===== src/rtl/ppm_decoder.sv =====
// PPM frame decoder: SOF pair, four 2-bit symbols (LSB pair first), EOF.
// Emits one byte per frame with a data_valid pulse, or a frame_err pulse on abort.
module ppm_decoder #(
  parameter int unsigned SLOT_LEN = 128,
  parameter int unsigned SOF_GAP  = 79,
  parameter int unsigned TOL      = 4
) (
  input  logic       clk,
  input  logic       rst,
  input  logic       Din,
  output logic [7:0] data_out,
  output logic       data_valid,
  output logic       frame_err,
  output logic       busy
);

  localparam int unsigned CNT_W  = 10;
  localparam int unsigned POS_W  = $clog2(SLOT_LEN);
  localparam int unsigned SLOT_W = CNT_W - POS_W;
  localparam int unsigned SOF_W  = 15;

  localparam logic [CNT_W-1:0]  CNT_MAX        = '1;
  localparam logic [CNT_W-1:0]  RISE_MIN       = CNT_W'(SOF_W - TOL);
  localparam logic [CNT_W-1:0]  RISE_MAX       = CNT_W'(SOF_W + TOL);
  localparam logic [CNT_W-1:0]  GAP_MIN        = CNT_W'(SOF_GAP - TOL);
  localparam logic [CNT_W-1:0]  GAP_MAX        = CNT_W'(SOF_GAP + TOL);
  localparam logic [POS_W-1:0]  POS_MIN        = POS_W'(8);
  localparam logic [POS_W-1:0]  EOF_LO         = POS_W'(16);
  localparam logic [POS_W-1:0]  EOF_LAST       = POS_W'(47);
  localparam logic [POS_W-1:0]  POS_TIMEOUT    = POS_W'(SLOT_LEN - 2);
  localparam logic [POS_W-1:0]  POS_LAST       = POS_W'(SLOT_LEN - 1);
  localparam logic [SLOT_W-1:0] LAST_DATA_SLOT = SLOT_W'(4);

  typedef enum logic [2:0] {IDLE, SOF1, SOF2, DATA, EOF} state_t;

  state_t             state;
  logic               s1, s2, s3;
  logic               fall_q, rise_q;
  logic               seen, sof_bad;
  logic [CNT_W-1:0]   cnt;
  logic [7:0]         byte_q;
  logic [POS_W-1:0]   pos;
  logic [SLOT_W-1:0]  slot;
  logic [1:0]         sym, k;
  logic               err_c;

  // cnt is the offset from t0; slot 0 is SOF, 1..4 data, 5 EOF
  assign pos  = cnt[POS_W-1:0];
  assign slot = cnt[CNT_W-1:POS_W];
  assign sym  = pos[POS_W-1 -: 2];
  assign k    = 2'(slot - 1'b1);

  // Synchronizer plus registered edge detect: fall_q lands 3 cycles after Din
  always_ff @(posedge clk or negedge rst) begin
    if (!rst) begin
      s1     <= 1'b1;
      s2     <= 1'b1;
      s3     <= 1'b1;
      fall_q <= 1'b0;
      rise_q <= 1'b0;
    end else begin
      s1     <= Din;
      s2     <= s1;
      s3     <= s2;
      fall_q <= s3 & ~s2;
      rise_q <= ~s3 & s2;
    end
  end

  // Frame abort conditions; timeouts fire one cycle early so frame_err lands on the limit
  always_comb begin
    err_c = 1'b0;
    case (state)
      SOF1: err_c = rise_q ? (cnt < RISE_MIN || cnt > RISE_MAX) : (cnt == RISE_MAX);
      SOF2: err_c = fall_q ? (sof_bad || cnt > GAP_MAX) : (cnt == GAP_MAX);
      DATA: err_c = fall_q ? (slot == '0 || seen || pos < POS_MIN)
                           : (slot != '0 && !seen && pos == POS_TIMEOUT);
      EOF:  err_c = fall_q ? (pos < EOF_LO || pos > EOF_LAST) : (pos == EOF_LAST);
      default: err_c = 1'b0;
    endcase
  end

  always_ff @(posedge clk or negedge rst) begin
    if (!rst) begin
      state      <= IDLE;
      cnt        <= '0;
      byte_q     <= '0;
      seen       <= 1'b0;
      sof_bad    <= 1'b0;
      data_out   <= '0;
      data_valid <= 1'b0;
      frame_err  <= 1'b0;
      busy       <= 1'b0;
    end else begin
      data_valid <= 1'b0;
      frame_err  <= 1'b0;
      if (cnt != CNT_MAX) cnt <= cnt + 1'b1;
      if (err_c) begin
        frame_err <= 1'b1;
        state     <= IDLE;
        busy      <= 1'b0;
      end else begin
        case (state)
          IDLE: begin
            cnt     <= '0;
            seen    <= 1'b0;
            sof_bad <= 1'b0;
            byte_q  <= '0;
            if (fall_q) begin
              cnt   <= CNT_W'(1);
              state <= SOF1;
              busy  <= 1'b1;
            end
          end
          SOF1: if (rise_q) state <= SOF2;
          // An early second fall is only reported when the gap window closes
          SOF2: if (fall_q) begin
            if (cnt < GAP_MIN) sof_bad <= 1'b1;
            else               state   <= DATA;
          end
          DATA: begin
            if (fall_q) begin
              byte_q[{k, 1'b0} +: 2] <= sym;
              seen                   <= 1'b1;
            end
            if (pos == POS_LAST) begin
              seen <= 1'b0;
              if (slot == LAST_DATA_SLOT) state <= EOF;
            end
          end
          EOF: if (fall_q) begin
            data_out   <= byte_q;
            data_valid <= 1'b1;
            state      <= IDLE;
            busy       <= 1'b0;
          end
          default: begin
            state <= IDLE;
            busy  <= 1'b0;
          end
        endcase
      end
    end
  end

endmodule


===== config.mk =====
export PLATFORM = asap7
export DESIGN_NAME = ppm_decoder
export DESIGN_NICKNAME = d
export VERILOG_FILES = /design/src/rtl/ppm_decoder.sv
export SDC_FILE = /design/constraint.sdc
export NUM_CORES = 1
export LEC_CHECK = 0
export BUFFER_PORTS_ARGS = -buffer_cell BUFx2_ASAP7_75t_R
export CORE_MARGIN = 3
export CORE_UTILIZATION = 45
export CORNER = TC
export DETAILED_ROUTE_END_ITERATION = 16
export GPL_TIMING_DRIVEN = 0
export PLACE_DENSITY = 0.76
export SLEW_MARGIN = 25
export SYNTH_ARGS = -nofsm -noshare
export SYNTH_HDL_FRONTEND = slang
export SYNTH_SLANG_ARGS = --single-unit

===== constraint.sdc =====
# times in ps, capacitances in fF
create_clock -name clk -period 440 [get_ports clk]
set_input_delay 66 -clock clk [delete_from_list [all_inputs] [get_ports clk]]
set_output_delay 66 -clock clk [all_outputs]
set_load 5 [all_outputs]

===== asap7_excerpts/config.mk =====
# Some lines of asap7/config.mk
# The design's config.mk overrides what is set with ?=.
export DONT_USE_CELLS          = *x1p*_ASAP7* *xp*_ASAP7*
export DONT_USE_CELLS          += SDF* ICG*
export IO_PLACER_H             ?= M4
export IO_PLACER_V             ?= M5
export PLACE_DENSITY ?= 0.60
export MIN_ROUTING_LAYER       ?= M2
export MIN_CLK_ROUTING_LAYER   ?= M4
export MAX_ROUTING_LAYER       ?= M7

===== asap7_excerpts/tech.lef =====
# Some lines of asap7/lef/asap7_tech_1x_201209.lef
LAYER M2
  TYPE ROUTING ;
  DIRECTION HORIZONTAL ;
  WIDTH 0.018 ;
  PITCH 0.045 0.036 ;
END M2
LAYER M3
  TYPE ROUTING ;
  DIRECTION VERTICAL ;
  PITCH 0.036 ;
  WIDTH 0.018 ;
END M3
LAYER M4
  TYPE ROUTING ;
  DIRECTION HORIZONTAL ;
  PITCH 0.048 ;
  WIDTH 0.024 ;
END M4
LAYER M5
  TYPE ROUTING ;
  DIRECTION VERTICAL ;
  PITCH 0.048 ;
  WIDTH 0.024 ;
END M5
LAYER M6
  TYPE ROUTING ;
  DIRECTION HORIZONTAL ;
  PITCH 0.064 ;
  WIDTH 0.032 ;
END M6
LAYER M7
  TYPE ROUTING ;
  DIRECTION VERTICAL ;
  PITCH 0.064 ;
  WIDTH 0.032 ;
  TYPE ROUTING ;
  DIRECTION VERTICAL ;
END M7
# Some lines of asap7/lef/asap7sc7p5t_28_R_1x_220121a.lef
SITE asap7sc7p5t
  CLASS CORE ;
  SIZE 0.054 BY 0.270 ;
END asap7sc7p5t

===== asap7_excerpts/setRC.tcl =====
# Some lines of asap7/setRC.tcl
# Resistance in kohm and capacitance in fF, per um of wire. Final timing uses extracted values instead.
set_layer_rc -layer M2 -resistance 4.62311E-02 -capacitance 1.84542E-01
set_layer_rc -layer M3 -resistance 3.63251E-02 -capacitance 1.53955E-01
set_layer_rc -layer M4 -resistance 2.03083E-02 -capacitance 1.89434E-01
set_layer_rc -layer M5 -resistance 1.93005E-02 -capacitance 1.71593E-01
set_layer_rc -layer M6 -resistance 1.18619E-02 -capacitance 1.76146E-01
set_layer_rc -layer M7 -resistance 1.25311E-02 -capacitance 1.47030E-01
set_wire_rc -signal -resistance 3.23151E-02 -capacitance 1.73323E-01
set_wire_rc -clock -resistance 5.13971E-02 -capacitance 1.44549E-01

===== asap7_excerpts/cells.lib =====
/* Excerpt of the cell library that the flow read, with its values unchanged. It holds, for a
   selection of cell families, the type with the most total area after synthesis of run 1. Some
   cells of the worst setup path after synthesis of run 1 are included. Delay tables are given for
   some arcs of that path. Where several tables fit an arc's edges, the slowest sets its delay;
   tables that set no delay on this path are left out. Further tables are examples, with their first
   few index points only. Units and nominal conditions, the same in each file, are given once.
   Everything else is left out. */
/* asap7/lib/NLDM/asap7sc7p5t_AO_RVT_TT_nldm_211120.lib.gz */
library (asap7sc7p5t_AO_RVT_TT_nldm_211120) {
  delay_model : table_lookup;
  capacitive_load_unit (1,ff);
  leakage_power_unit : "1pW";
  time_unit : "1ps";
  voltage_unit : "1V";
  nom_temperature : 25;
  nom_voltage : 0.7;
  operating_conditions (PVT_0P7V_25C) {
    process : 1;
    temperature : 25;
    voltage : 0.7;
  }
  cell (AOI21x1_ASAP7_75t_R) {
    area : 0.11664;
    leakage_power () {
      value : 126.959;
    }
    pin (Y) {
      direction : output;
      function : "(!A1 * !B) + (!A2 * !B)";
    }
    pin (A1) {
      direction : input;
      capacitance : 1.11252;
    }
    pin (A2) {
      direction : input;
      capacitance : 0.963289;
    }
    pin (B) {
      direction : input;
      capacitance : 1.13437;
    }
  }
}
/* asap7/lib/NLDM/asap7sc7p5t_INVBUF_RVT_TT_nldm_220122.lib.gz */
library (asap7sc7p5t_INVBUF_RVT_TT_nldm_211120) {
  power_lut_template (power_template_7x7_x1) {
    variable_1 : input_transition_time;
    variable_2 : total_output_net_capacitance;
  }
  cell (INVx1_ASAP7_75t_R) {
    area : 0.04374;
    leakage_power () {
      value : 51.1588;
    }
    pin (Y) {
      direction : output;
      function : "!A";
      internal_power () {
        related_pin : "A";
        rise_power (power_template_7x7_x1) {
          index_1 ("5, 10");
          index_2 ("0.72, 1.44, 2.88");
          values ( \
            "0.121576, 0.124757, 0.126906", \
            "0.116237, 0.119238, 0.120157" \
          );
        }
      }
    }
    pin (A) {
      direction : input;
      capacitance : 0.619928;
    }
  }
}
/* asap7/lib/NLDM/asap7sc7p5t_OA_RVT_TT_nldm_211120.lib.gz */
library (asap7sc7p5t_OA_RVT_TT_nldm_211120) {
  lu_table_template (delay_template_7x7_x1) {
    variable_1 : input_net_transition;
    variable_2 : total_output_net_capacitance;
  }
  cell (OA211x2_ASAP7_75t_R) {
    area : 0.11664;
    pin (Y) {
      direction : output;
      function : "(A1 * B * C) + (A2 * B * C)";
      timing () {
        related_pin : "C";
        timing_sense : positive_unate;
        timing_type : combinational;
        when : "(A1 * A2 * B)";
        cell_fall (delay_template_7x7_x1) {
          index_1 ("5, 10, 20, 40, 80, 160, 320");
          index_2 ("1.44, 2.88, 5.76, 11.52, 23.04, 46.08, 92.16");
          values ( \
            "37.0058, 41.0607, 47.5157, 58.1901, 77.7215, 115.512, 190.652", \
            "38.6479, 42.7264, 49.1665, 59.8445, 79.4002, 117.215, 192.336", \
            "42.104, 46.1781, 52.5883, 63.3702, 82.926, 120.724, 195.861", \
            "49.774, 53.8421, 60.2916, 71.0875, 90.6308, 128.458, 203.58", \
            "64.0913, 68.2256, 74.6866, 85.4773, 104.973, 142.811, 217.838", \
            "86.499, 91.0953, 98.195, 109.334, 129.061, 166.855, 241.953", \
            "118.42, 123.889, 131.769, 143.737, 163.894, 201.632, 276.585" \
          );
        }
      }
    }
    pin (A1) {
      direction : input;
      capacitance : 0.488092;
    }
    pin (A2) {
      direction : input;
      capacitance : 0.516908;
    }
    pin (B) {
      direction : input;
      capacitance : 0.393812;
    }
    pin (C) {
      direction : input;
      capacitance : 0.404454;
    }
  }
}
/* asap7/lib/NLDM/asap7sc7p5t_SEQ_RVT_TT_nldm_220123.lib */
library (asap7sc7p5t_SEQ_RVT_TT_nldm_220123) {
  lu_table_template (delay_template_7x7) {
    variable_1 : input_net_transition;
    variable_2 : total_output_net_capacitance;
  }
  power_lut_template (passive_power_template_7x1) {
    variable_1 : input_transition_time;
  }
  cell (DFFASRHQNx1_ASAP7_75t_R) {
    area : 0.37908;
    leakage_power () {
      value : 288.555;
    }
    pin (QN) {
      direction : output;
      function : "IQN";
      timing () {
        related_pin : "CLK";
        timing_sense : non_unate;
        timing_type : rising_edge;
        cell_fall (delay_template_7x7) {
          index_1 ("5, 10, 20, 40, 80, 160, 320");
          index_2 ("0.72, 1.44, 2.88, 5.76, 11.52, 23.04, 46.08");
          values ( \
            "52.3163, 58.133, 67.2161, 80.6453, 102.26, 141.037, 216.121", \
            "54.0278, 59.8579, 68.9454, 82.3745, 103.994, 142.767, 217.848", \
            "57.3852, 63.2169, 72.3062, 85.7377, 107.359, 146.133, 221.215", \
            "63.0432, 68.8819, 77.9739, 91.4094, 113.046, 151.79, 226.828", \
            "71.2421, 77.1001, 86.1947, 99.6339, 121.274, 160.028, 235.072", \
            "82.509, 88.3227, 97.4044, 110.844, 132.466, 171.227, 246.26", \
            "97.6352, 103.419, 112.47, 125.896, 147.549, 186.348, 261.403" \
          );
        }
      }
    }
    pin (CLK) {
      direction : input;
      capacitance : 0.462899;
      internal_power () {
        when : "(!D * !RESETN * !SETN * !QN)";
        rise_power (passive_power_template_7x1) {
          index_1 ("5, 10");
          values ( \
            "0.267014, 0.264108" \
          );
        }
      }
    }
    pin (D) {
      direction : input;
      capacitance : 0.561679;
    }
    pin (RESETN) {
      direction : input;
      capacitance : 0.73979;
    }
    pin (SETN) {
      direction : input;
      capacitance : 1.07945;
    }
    ff (IQN,IQNN) {
      clear : "!SETN";
      clocked_on : "CLK";
      next_state : "!D";
      preset : "!RESETN";
    }
  }
}
/* asap7/lib/NLDM/asap7sc7p5t_SIMPLE_RVT_TT_nldm_211120.lib.gz */
library (asap7sc7p5t_SIMPLE_RVT_TT_nldm_211120) {
  cell (AND4x1_ASAP7_75t_R) {
    area : 0.10206;
    leakage_power () {
      value : 92.1278;
    }
    pin (Y) {
      direction : output;
      function : "(A * B * C * D)";
    }
    pin (A) {
      direction : input;
      capacitance : 0.59462;
    }
    pin (B) {
      direction : input;
      capacitance : 0.552521;
    }
    pin (C) {
      direction : input;
      capacitance : 0.549304;
    }
    pin (D) {
      direction : input;
      capacitance : 0.567779;
    }
  }
  cell (NAND2x1_ASAP7_75t_R) {
    area : 0.08748;
    leakage_power () {
      value : 91.2355;
    }
    pin (Y) {
      direction : output;
      function : "(!A) + (!B)";
    }
    pin (A) {
      direction : input;
      capacitance : 0.990183;
    }
    pin (B) {
      direction : input;
      capacitance : 0.990331;
    }
  }
}

# Cells and area after synthesis of run 1, for the excerpt's cell types
synth_cells_by_type:
  columns: ["lib_cell", "count", "area_um2"]
  rows:
  - ["DFFASRHQNx1", 39, 14.784]
  - ["INVx1", 34, 1.487]
  - ["NAND2x1", 16, 1.400]
  - ["AOI21x1", 11, 1.283]
  - ["AND4x1", 11, 1.123]
  - ["OA211x2", 6, 0.700]
  - ["other types (28)", 111, 11.970]
  - ["all cells", 228, 32.747]

# Worst setup path after synthesis of run 1, arc by arc
# Ideal clock, no wire load.
synth_launch:
  path_kind: "register to register"
  launch_clk_at_ps: 0.0
synth_path_arcs:
  columns: ["lib_cell", "pins", "edges", "input_slew_ps", "fanout", "load_fF", "cell_delay_ps"]
  rows:
  - ["DFFASRHQNx1", "CLK -> QN", "rise -> fall", 0.0, 1, 1.20, 54.5]
  - ["BUFx6f", "A -> Y", "fall -> fall", 25.6, 10, 6.98, 26.0]
  - ["AND3x1", "C -> Y", "fall -> fall", 13.0, 1, 1.20, 19.9]
  - ["BUFx6f", "A -> Y", "fall -> fall", 12.3, 7, 5.32, 20.4]
  - ["OR5x1", "E -> Y", "fall -> fall", 10.8, 1, 0.59, 45.8]
  - ["OA22x2", "A2 -> Y", "fall -> fall", 15.2, 1, 0.57, 25.5]
  - ["OA21x2", "B -> Y", "fall -> fall", 9.1, 1, 0.40, 16.2]
  - ["OA211x2", "C -> Y", "fall -> fall", 7.9, 5, 6.67, 50.1]
  - ["BUFx6f", "A -> Y", "fall -> fall", 32.8, 10, 6.50, 27.9]
  - ["AND3x1", "A -> Y", "fall -> fall", 12.8, 2, 1.96, 21.0]
  - ["OAI22x1", "B1 -> Y", "fall -> rise", 17.1, 1, 0.56, 14.7]
synth_path_end:
  arrival_ps: 322.0
  required_ps: 412.2
  slack_ps: 90.2

==> results of run 1 <==
-- routing by layer --
layer  routed length, um  part of all wire, %
M2                   243                   44
M3                   271                   49
M4                    34                  6.1
M5                     6                  1.1
M6                     0                    0
M7                     0                    0
-- cell type report --
class	instances	share of cell area (%)
well taps	60	4.614
clock inverters	2	0.4614
clock buffers	6	1.499
tie cells	39	4.498
plain buffers	16	4.421
repair buffers	14	2.691
flip-flops and latches	39	38.98
inverters	35	4.075
multi-input cells	137	38.75
-- state kept, by name, indices dropped and copies added (netlist names) --
register	cells
frame_err	1
fall_q	1
cnt	10
data_out	8
state	3
s1	1
seen	1
byte_q	8
data_valid	1
s3	1
rise_q	1
sof_bad	1
busy	1
s2	1
-- kinds of logic after synthesis --
group / Yosys count
flops: 39
buf+inv: 51
other cells: 1
xor+xnor: 4
simple gates: 80
compound gates: 53
-- critical path, stage by stage (launching register included) --
cell,delay (ps)
DFFASRHQNx1,67
BUFx6f,27
AND3x1,21
BUFx6f,21
OR5x1,47
OA22x2,26
OA21x2,16
OA211x2,51
BUFx12f,29
NAND3x2,13
AO32x2,32
-- worst max path at each step --
| stage | start | to | cells past startpoint |
|---|---|---|---|
| global route | cnt[7] | byte_q[7] | 10 |
| detailed placement | cnt[7] | byte_q[6] | 10 |
| finish | cnt[7] | byte_q[6] | 10 |
| global placement | cnt[7] | byte_q[6] | 10 |
| CTS | cnt[7] | byte_q[6] | 10 |
| floorplan | cnt[7] | byte_q[0] | 10 |
-- through the flow --
step                      instance area, um^2  power [mW]  instances  utilization (%)  hold slack (ps)
after global routing                    37.92      0.4810        348            55.22            17.05
after CTS                               37.85      0.4634        347            55.12            2.966
after floorplan                         34.41      0.3644        266                -            39.33
after detailed placement                37.11      0.4039        339            54.03            48.92
after global placement                  37.11      0.4009        339            54.03            48.89
final                                   37.92      0.4603        348            55.22            21.08
-- layout by cell type, fill, tap and decap left out, types with 4 or more instances in the layout --
cell / count
AND3x1: 12
OA21x2: 11
BUFx2: 28
AOI21x1: 11
BUFx6f: 4
OA211x2: 6
NAND2x1: 16
AO32x1: 7
AND4x1: 11
AND2x2: 12
NOR2x1: 4
INVx1: 34
OR3x1: 8
TIEHIx1: 39
OAI21x1: 4
DFFASRHQNx1: 39
AO21x1: 7
-- power by group through the flow --
stage / Clock (mW) / Combinational [mW] / Sequential (mW)
6_report: 0.0610 / 0.259 / 0.140
5_1_grt: 0.0647 / 0.274 / 0.142
4_1_cts: 0.0622 / 0.261 / 0.140
3_5_place_dp: 0 / 0.261 / 0.143
3_3_place_gp: 0 / 0.258 / 0.143
2_1_floorplan: 0 / 0.224 / 0.140
==> impl_metrics.ini, run 1 <==
[logic_synthesis]
synthesis.area_um2 = 32.75
synth_common_cells = 39 x DFFASRHQNx1, 34 x INVx1, 16 x NAND2x1
synth_xor_area_share_pct = 1.959
synth_most_common_cell = DFFASRHQNx1
synthSimpleGateAreaFrac_pct = 24.62
synth_top_area_share_pct = 45.15
synth-main-ff-cell = DFFASRHQNx1
async_reset_ff_share_pct = 100.0
synth-compound-area-share_pct = 18.30
ys_seq_area_share_pct = 45.15
syn_area_per_cell_um2 = 0.1436
synth_area_leader_cell = DFFASRHQNx1
synth_warnings = 1
synthDistinctLibCells = 34
synthCells = 228
synth_comb_area_leader = simple AND/OR/NAND/NOR gates
ys_ff_latch = 39
ys_top_cells_by_area = DFFASRHQNx1 45%, INVx1 4.5%, NAND2x1 4.3%, AOI21x1 3.9%, AND4x1 3.4%
yosys.area_share.adder_pct = 0

[setup_path]
startpoint_type = register
reg2reg_to = byte_q[6]
worst-setup-path-type = reg2reg
reg2reg_depth = 10
r2r_slack_ps = 67
required_ps = 479
critPathMaxFanout = 10
cp.arrival_ps = 412
end_kind = register
r2r-start = cnt[7]

[floorplan]
die_height_um = 14.53
coreArea_um2 = 68.67
dieArea_um2 = 211.1
die_w_um = 14.53
rows = 30
start_util_pct = 47.69
pin_count = 14

[route]
ant_nets = 0
routedWlPerCell_um = 1.598
drt_wl_total_um = 556
drc = 0
drt_iter0_drc = 76
vias_per_cell = 6.144
num_vias = 2138
drtPass1Iterations = 2

[power]
p_int_mw = 0.2564
p_seq_share_pct = 30.4
peakVddDrop_v = 0.003147
combPwrFrac_pct = 56.4
swShare_pct = 44.29
powerDensity_mw_per_mm2 = 12140
power.switching_mw = 0.2039
p_clk_share_pct = 13.3
p_leak_nw = 26.58

[sta]
skew_ps = 5.937
tightestPinTransition_ps = 173.2
period_needed_ps = 373.5
setup_violations = 0
finalHoldViolations = 0
fin_ws_ps = 66.52
clock.fmax_ghz = 2.678
slew_violations = 0
slew_headroom_pct = 45.88
period_share_pct = 84.88
fin_tns_setup_ps = 0
rsz0062_at_grt = no

[grt]
gr-total-overflow = 0
grt_util_m2_pct = 8.192
top_usage_layer = M2
use_m3_pct = 6.181
grt_max_degree = 40
grt_pass1_wl_um = 949
grt_usage_pct = 3.325
grt_pass1_vias = 1925
m4_usage_pct = 1.097

[cts]
cts.clk_slew.worst_paths_ps = 38
h-tree-depth = 2
cts_tree = built
cts_setup_buffers = 0
clockBufferDepth = 2
clock_latency_ps = 56
hold_buffers = 0
cts-buffers-inserted = 5
cts_num_sinks = 39
cts-resized-gates = 0
cts_root_buffer = BUFx2

[final_layout]
layout-drive-gt1-share_pct = 28.82
num-nets-final = 290
multi_input_area_um2 = 14.70
antennaDiodeCount = 0
fill_cells = 377
area_growth_pct = 15.80
regArea_um2 = 14.78

[placement]
port_buffers = 13
post-place-ws_ps = 77.28
place_congestion = 0.5400
hpwlAfterDp_um = 416.5

[job]
cap_violations = 0

[hold_path]
hold-path-endpoint = s1
min_path_cells = 2
worstHoldPathType = in2reg
min-delay-start = Din

[outcome]
outcome = finished clean
Note: power is estimated with default switching activity, not from simulation.
==> inputs of run 2 (changes only) <==
- PLACE_DENSITY: 0.76 -> 0.78
- clock period: 440 -> 320 ps (I/O delays scaled with it)
==> run 2 against run 1 <==
  * The flow now finishes with violations (setup timing)
  * Die area stayed put
  * Cell area grew 5.3%
  * First-iteration DRC count is 21% higher
  * Via count grew 4.8%
  * Largest cell class is now multi-input gates
  * Count of clock-buffer cells in the layout is 1 higher
  * Combinational power up 50%
  * Non-clock buffer count up 16
==> impl_metrics.ini, run 2 (synthesis gave the netlist of run 1 again) <==
[sta]
rsz0062_at_grt = yes
clock.fmax_ghz = 2.809
slew_headroom_pct = 44.96
tightestPinTransition_ps = 176.1
hold_ws_ps = 20.79
period_share_pct = 111.2
period_needed_ps = 356.0
finalHoldViolations = 0
setup_violations = 24
slew_violations = 0
fin_ws_ps = -36.00
skew_ps = 5.032

[final_layout]
top_regs = cnt: 10 flops, byte_q: 8 flops, data_out: 8 flops
area_growth_pct = 21.99
regMostFlops = cnt
antennaDiodeCount = 0
final_cell_area_um2 = 39.95
fin_cells = 364
fill_cells = 371
layout-drive-gt1-share_pct = 33.22
largest_reg_flops = 10
layout_common_cells = 39 x DFFASRHQNx1, 39 x TIEHIx1, 33 x INVx1, 28 x BUFx2, 16 x NAND2x1
num-nets-final = 306

[route]
drtPass1Iterations = 3
ant_nets = 0
drc = 0
drt_iter0_drc = 92
vias_per_cell = 6.154
num_vias = 2240
drt_wl_total_um = 605
routedWlPerCell_um = 1.662

[setup_path]
critPathMaxFanout = 7
startpoint_type = register
end_kind = register
cpMaxStageDelayCell = DFFASRHQNx1
required_ps = 354
cp_common_cell = BUFx6f
max_stage_delay_ps = 66
r2r-start = cnt[5]
crit_buf_inv = 2
worstPathCellList = BUFx6f, OR3x1, OR5x1, OA22x2, OA21x2, OA211x2, BUFx6f, AND3x4, OAI22x1
worst-setup-path-type = reg2reg
cp_top_family = compound AO/OA/AOI/OAI gates
cp.arrival_ps = 390
critical_path.startpoint = cnt[5]

[floorplan]
die_w_um = 14.53
pin_count = 14
dieArea_um2 = 211.1
start_util_pct = 47.69
coreArea_um2 = 68.67
rows = 30
die_height_um = 14.53

[placement]
post-place-ws_ps = -35.52
hpwlAfterDp_um = 427.3
place_congestion = 0.5328
place_area_um2 = 37.22
place_inst = 339
port_buffers = 13

[grt]
grt_usage_pct = 3.548
grt_max_degree = 40
grt_pass1_vias = 2050
grt_pass1_wl_mm = 1.000
gr-total-overflow = 0

[power]
p_leak_nw = 31.05
powerDensity_mw_per_mm2 = 16710
power_mw = 0.6676
peakVddDrop_v = 0.003739

[outcome]
violations = setup timing
outcome = finished with violations

[cts]
cts_tree = built
cts.clk_slew.worst_paths_ps = 37
clock_latency_ps = 54
clockBufferDepth = 2
cts-buffers-inserted = 5
cts_root_buffer = BUFx2
cts_num_sinks = 39
h-tree-depth = 2

[job]
cap_violations = 0

[hold_path]
min-delay-start = Din
worstHoldPathType = in2reg
==> run 2: cell types whose count changed in the layout (fill, tap and decap cells not counted), moves of 2 or more <==
cell / previous run / this run
BUFx6f: 4 / 9
BUFx3: 2 / 13
AND2x2: 12 / 10
AND2x4: 0 / 2
==> run 2: metal layers <==
metal  global-route usage [%]  vias up  wire, um
M3                      7.097       87       309
M7                          0        -         0
M2                      8.114     1255       248
M5                     0.7746        0         9
M6                          0        0         0
M4                      1.116       10        38
M1                          -      888         -
==> run 2: final cells by class <==
type,instances,area (um^2),share of cell area [%]
Buffer,16,1.808,4.526
Clock inverter,1,0.07290,0.1825
Tap cell,60,1.750,4.380
Multi-Input combinational cell,137,14.93,37.37
Clock buffer,7,0.7436,1.861
Inverter,35,1.575,3.942
Tie cell,39,1.706,4.270
Sequential cell,39,14.78,37.01
Timing Repair Buffer,30,2.581,6.460
==> run 2: worst register-to-register path: stages, from the launching register on <==
cell and delay, ps:
DFFASRHQNx1 66, BUFx6f 25, OR3x1 32, OR5x1 48
OA22x2 26, OA21x2 16, OA211x2 52, BUFx6f 31
AND3x4 26, OAI22x1 15
==> run 2: path summary, 6_finish.rpt <==
check,to,slack (ps),depth (start not counted)
setup / recovery,byte_q[1],-36,9
hold / removal,s1,21,3
setup reg to reg,byte_q[1],-36,9
hold reg to reg,s2,47,1
max in group asynchronous,s2,219,1
min in group asynchronous,data_out[2],23,1
==> run 2: where the power goes <==
part / switching, mW / internal, mW / leakage (nW)
clock: 0.0479 / 0.0407 / 0.964
combinational: 0.209 / 0.179 / 23.9
sequential: 0.0269 / 0.164 / 6.15
==> run 2: per-stage QoR <==
step | util [%] | TNS, ps
after floorplan | - | -291.8
after global placement | 54.20 | -525.4
after detailed placement | 54.20 | -570.3
after CTS | 57.66 | -677.8
after global routing | 58.17 | -818.6
final | 58.17 | -660.3
==> run 2: what timing repair did <==
action                                  in CTS  in global routing
hold endpoints to repair                     1                  1
gates resized for setup                      6                  3
pin swaps                                   10                  4
setup buffers                               12                  2
endpoints found under the setup margin      26                 24
hold buffers                                 1                  1
cloned                                       1                  0
==> inputs of run 3 (changes only) <==
- BUFFER_PORTS_ARGS: -buffer_cell BUFx2_ASAP7_75t_R -> -buffer_cell BUFx4_ASAP7_75t_R
- PLACE_DENSITY: 0.78 -> 0.77
==> run 3 against run 2 <==
  * The run still ends with setup timing unresolved
  * Count of clock-buffer cells in the layout is the same
  * Via count rose by 1.0%
  * Wire length grew 1.8%
  * Die area did not move
  * Global-route usage increased by 0.057 points
  * Clock power decreased by 7.9%
  * Worst setup slack improved by 3.2 ps
  * Largest power group unchanged
==> impl_metrics.ini, run 3 (synthesis gave the netlist of run 1 again) <==
[route]
ant_nets = 0
wl_m4_um = 43
wl_m2_um = 248
top_layer = M5
routed-wl-m3_um = 316
drt_wl_total_um = 616
drc = 0
drtPass1Iterations = 3
vias_per_cell = 6.149
routedWlPerCell_um = 1.674
drt_iter0_drc = 50
num_vias = 2263

[grt]
gr-total-overflow = 0
grt_max_degree = 40
grt_pass1_vias = 2145
grt_usage_pct = 3.605
grt_pass1_wl_mm = 1.020

[cts]
clock_latency_ps = 54
cts_tree = built
cts-buffers-inserted = 5
clockBufferDepth = 2
cts.clk_slew.worst_paths_ps = 37
h-tree-depth = 2
cts_num_sinks = 39
cts_root_buffer = BUFx2

[sta]
period_share_pct = 110.3
slew_violations = 0
fin_tns_setup_ps = -576.9
fin_ws_ps = -32.82
clock.fmax_ghz = 2.834
finalHoldViolations = 0
slew_headroom_pct = 69.88
tightestPinTransition_ps = 96.38
rsz0062_at_grt = yes
period_needed_ps = 352.8
setup_violations = 24
skew_ps = 5.108

[final_layout]
largest_reg_flops = 10
fill_cells = 356
top_regs = cnt: 10 flops, byte_q: 8 flops, data_out: 8 flops
layout_common_cells = 39 x DFFASRHQNx1, 39 x TIEHIx1, 33 x INVx1, 17 x BUFx3, 16 x NAND2x1
num-nets-final = 310
layout-drive-gt1-share_pct = 34.09
regMostFlops = cnt
area_growth_pct = 24.62
antennaDiodeCount = 0
fin_cells = 368

[setup_path]
critPathMaxFanout = 6
required_ps = 357
end_kind = register
cpMaxStageDelayCell = DFFASRHQNx1
worstPathCellList = BUFx6f, OR3x1, OR5x1, OA22x2, OA21x2, OA211x2, BUFx12f, NAND3x2, AO32x2
worst-setup-path-type = reg2reg
cp.arrival_ps = 390
max_stage_delay_ps = 66
crit_buf_inv = 2
cp_top_family = compound AO/OA/AOI/OAI gates
startpoint_type = register

[floorplan]
die_height_um = 14.53
pin_count = 14
coreArea_um2 = 68.67
rows = 30
dieArea_um2 = 211.1
die_w_um = 14.53
start_util_pct = 47.69

[placement]
port_buffers = 13
post-place-ws_ps = -35.90
place_congestion = 0.5354
place_inst = 339
hpwlAfterDp_um = 432.2

[job]
cap_violations = 0

[outcome]
violations = setup timing
outcome = finished with violations

[power]
peakVddDrop_v = 0.003912
powerDensity_mw_per_mm2 = 16680
p_leak_nw = 32.45

[hold_path]
worstHoldPathType = in2reg
run 3: cell count changes in the layout (fill, tap and decap cells not counted), sizes merged:
| cell | change |
|---|---|
| BUF | +3 |
| NAND3 | +1 |
run 3: stage by stage:
stage               hold slack (ps)  utilization (%)  area [um^2]  total power, mW
floorplan                     21.33                -        34.53           0.5068
global placement              48.29            54.76        37.60           0.5687
detailed placement            47.96            54.76        37.60           0.5740
CTS                           3.693            58.17        39.95           0.6719
global route                  6.165            59.43        40.81           0.7069
finish                        11.41            59.43        40.81           0.6807
run 3: final timing paths:
path / start / to / slack (ps) / cells after the start
max in group asynchronous: rst / s1 / 243 / 2
setup reg to reg: cnt[5] / byte_q[7] / -33 / 9
hold / removal: Din / s1 / 11 / 2
min in group asynchronous: rst / data_valid / 17 / 2
hold reg to reg: s1 / s2 / 46 / 1
setup / recovery: cnt[5] / byte_q[7] / -33 / 9
run 3: area by class of cell:
type / instances / area (um^2) / area share, %
Timing Repair Buffer: 35 / 3.514 / 8.610
Tie cell: 39 / 1.706 / 4.180
Buffer: 14 / 1.531 / 3.751
Clock inverter: 1 / 0.08748 / 0.2144
Clock buffer: 7 / 0.6415 / 1.572
Inverter: 35 / 1.575 / 3.859
Sequential cell: 39 / 14.78 / 36.23
Multi-Input combinational cell: 138 / 15.22 / 37.30
Tap cell: 60 / 1.750 / 4.287
run 3: what timing repair did:
action	4_1_cts	5_1_grt
setup buffers	10	9
hold buffers	1	1
gates cloned	2	0
pin swaps	11	5
endpoints found under the hold margin	1	2
resized for setup	10	6
setup endpoints to repair	26	27
run 3: worst reg2reg max path: stages (launching register included):
cell	delay, ps
DFFASRHQNx1	66
BUFx6f	24
OR3x1	32
OR5x1	49
OA22x2	27
OA21x2	17
OA211x2	49
BUFx12f	28
NAND3x2	13
AO32x2	31
run 3: where the power goes:
part	switching (mW)	total (mW)	internal, mW	leakage [nW]
Clock	0.0481	0.0816	0.0335	0.819
Sequential	0.0282	0.192	0.164	6.15
Combinational	0.214	0.407	0.193	25.5
run 3: routing by layer:
layer,vias up,GRT usage [%]
M4,10,1.172
M3,99,7.181
M5,0,0.9069
M6,0,0
M2,1256,8.137
M1,898,-
M7,-,0
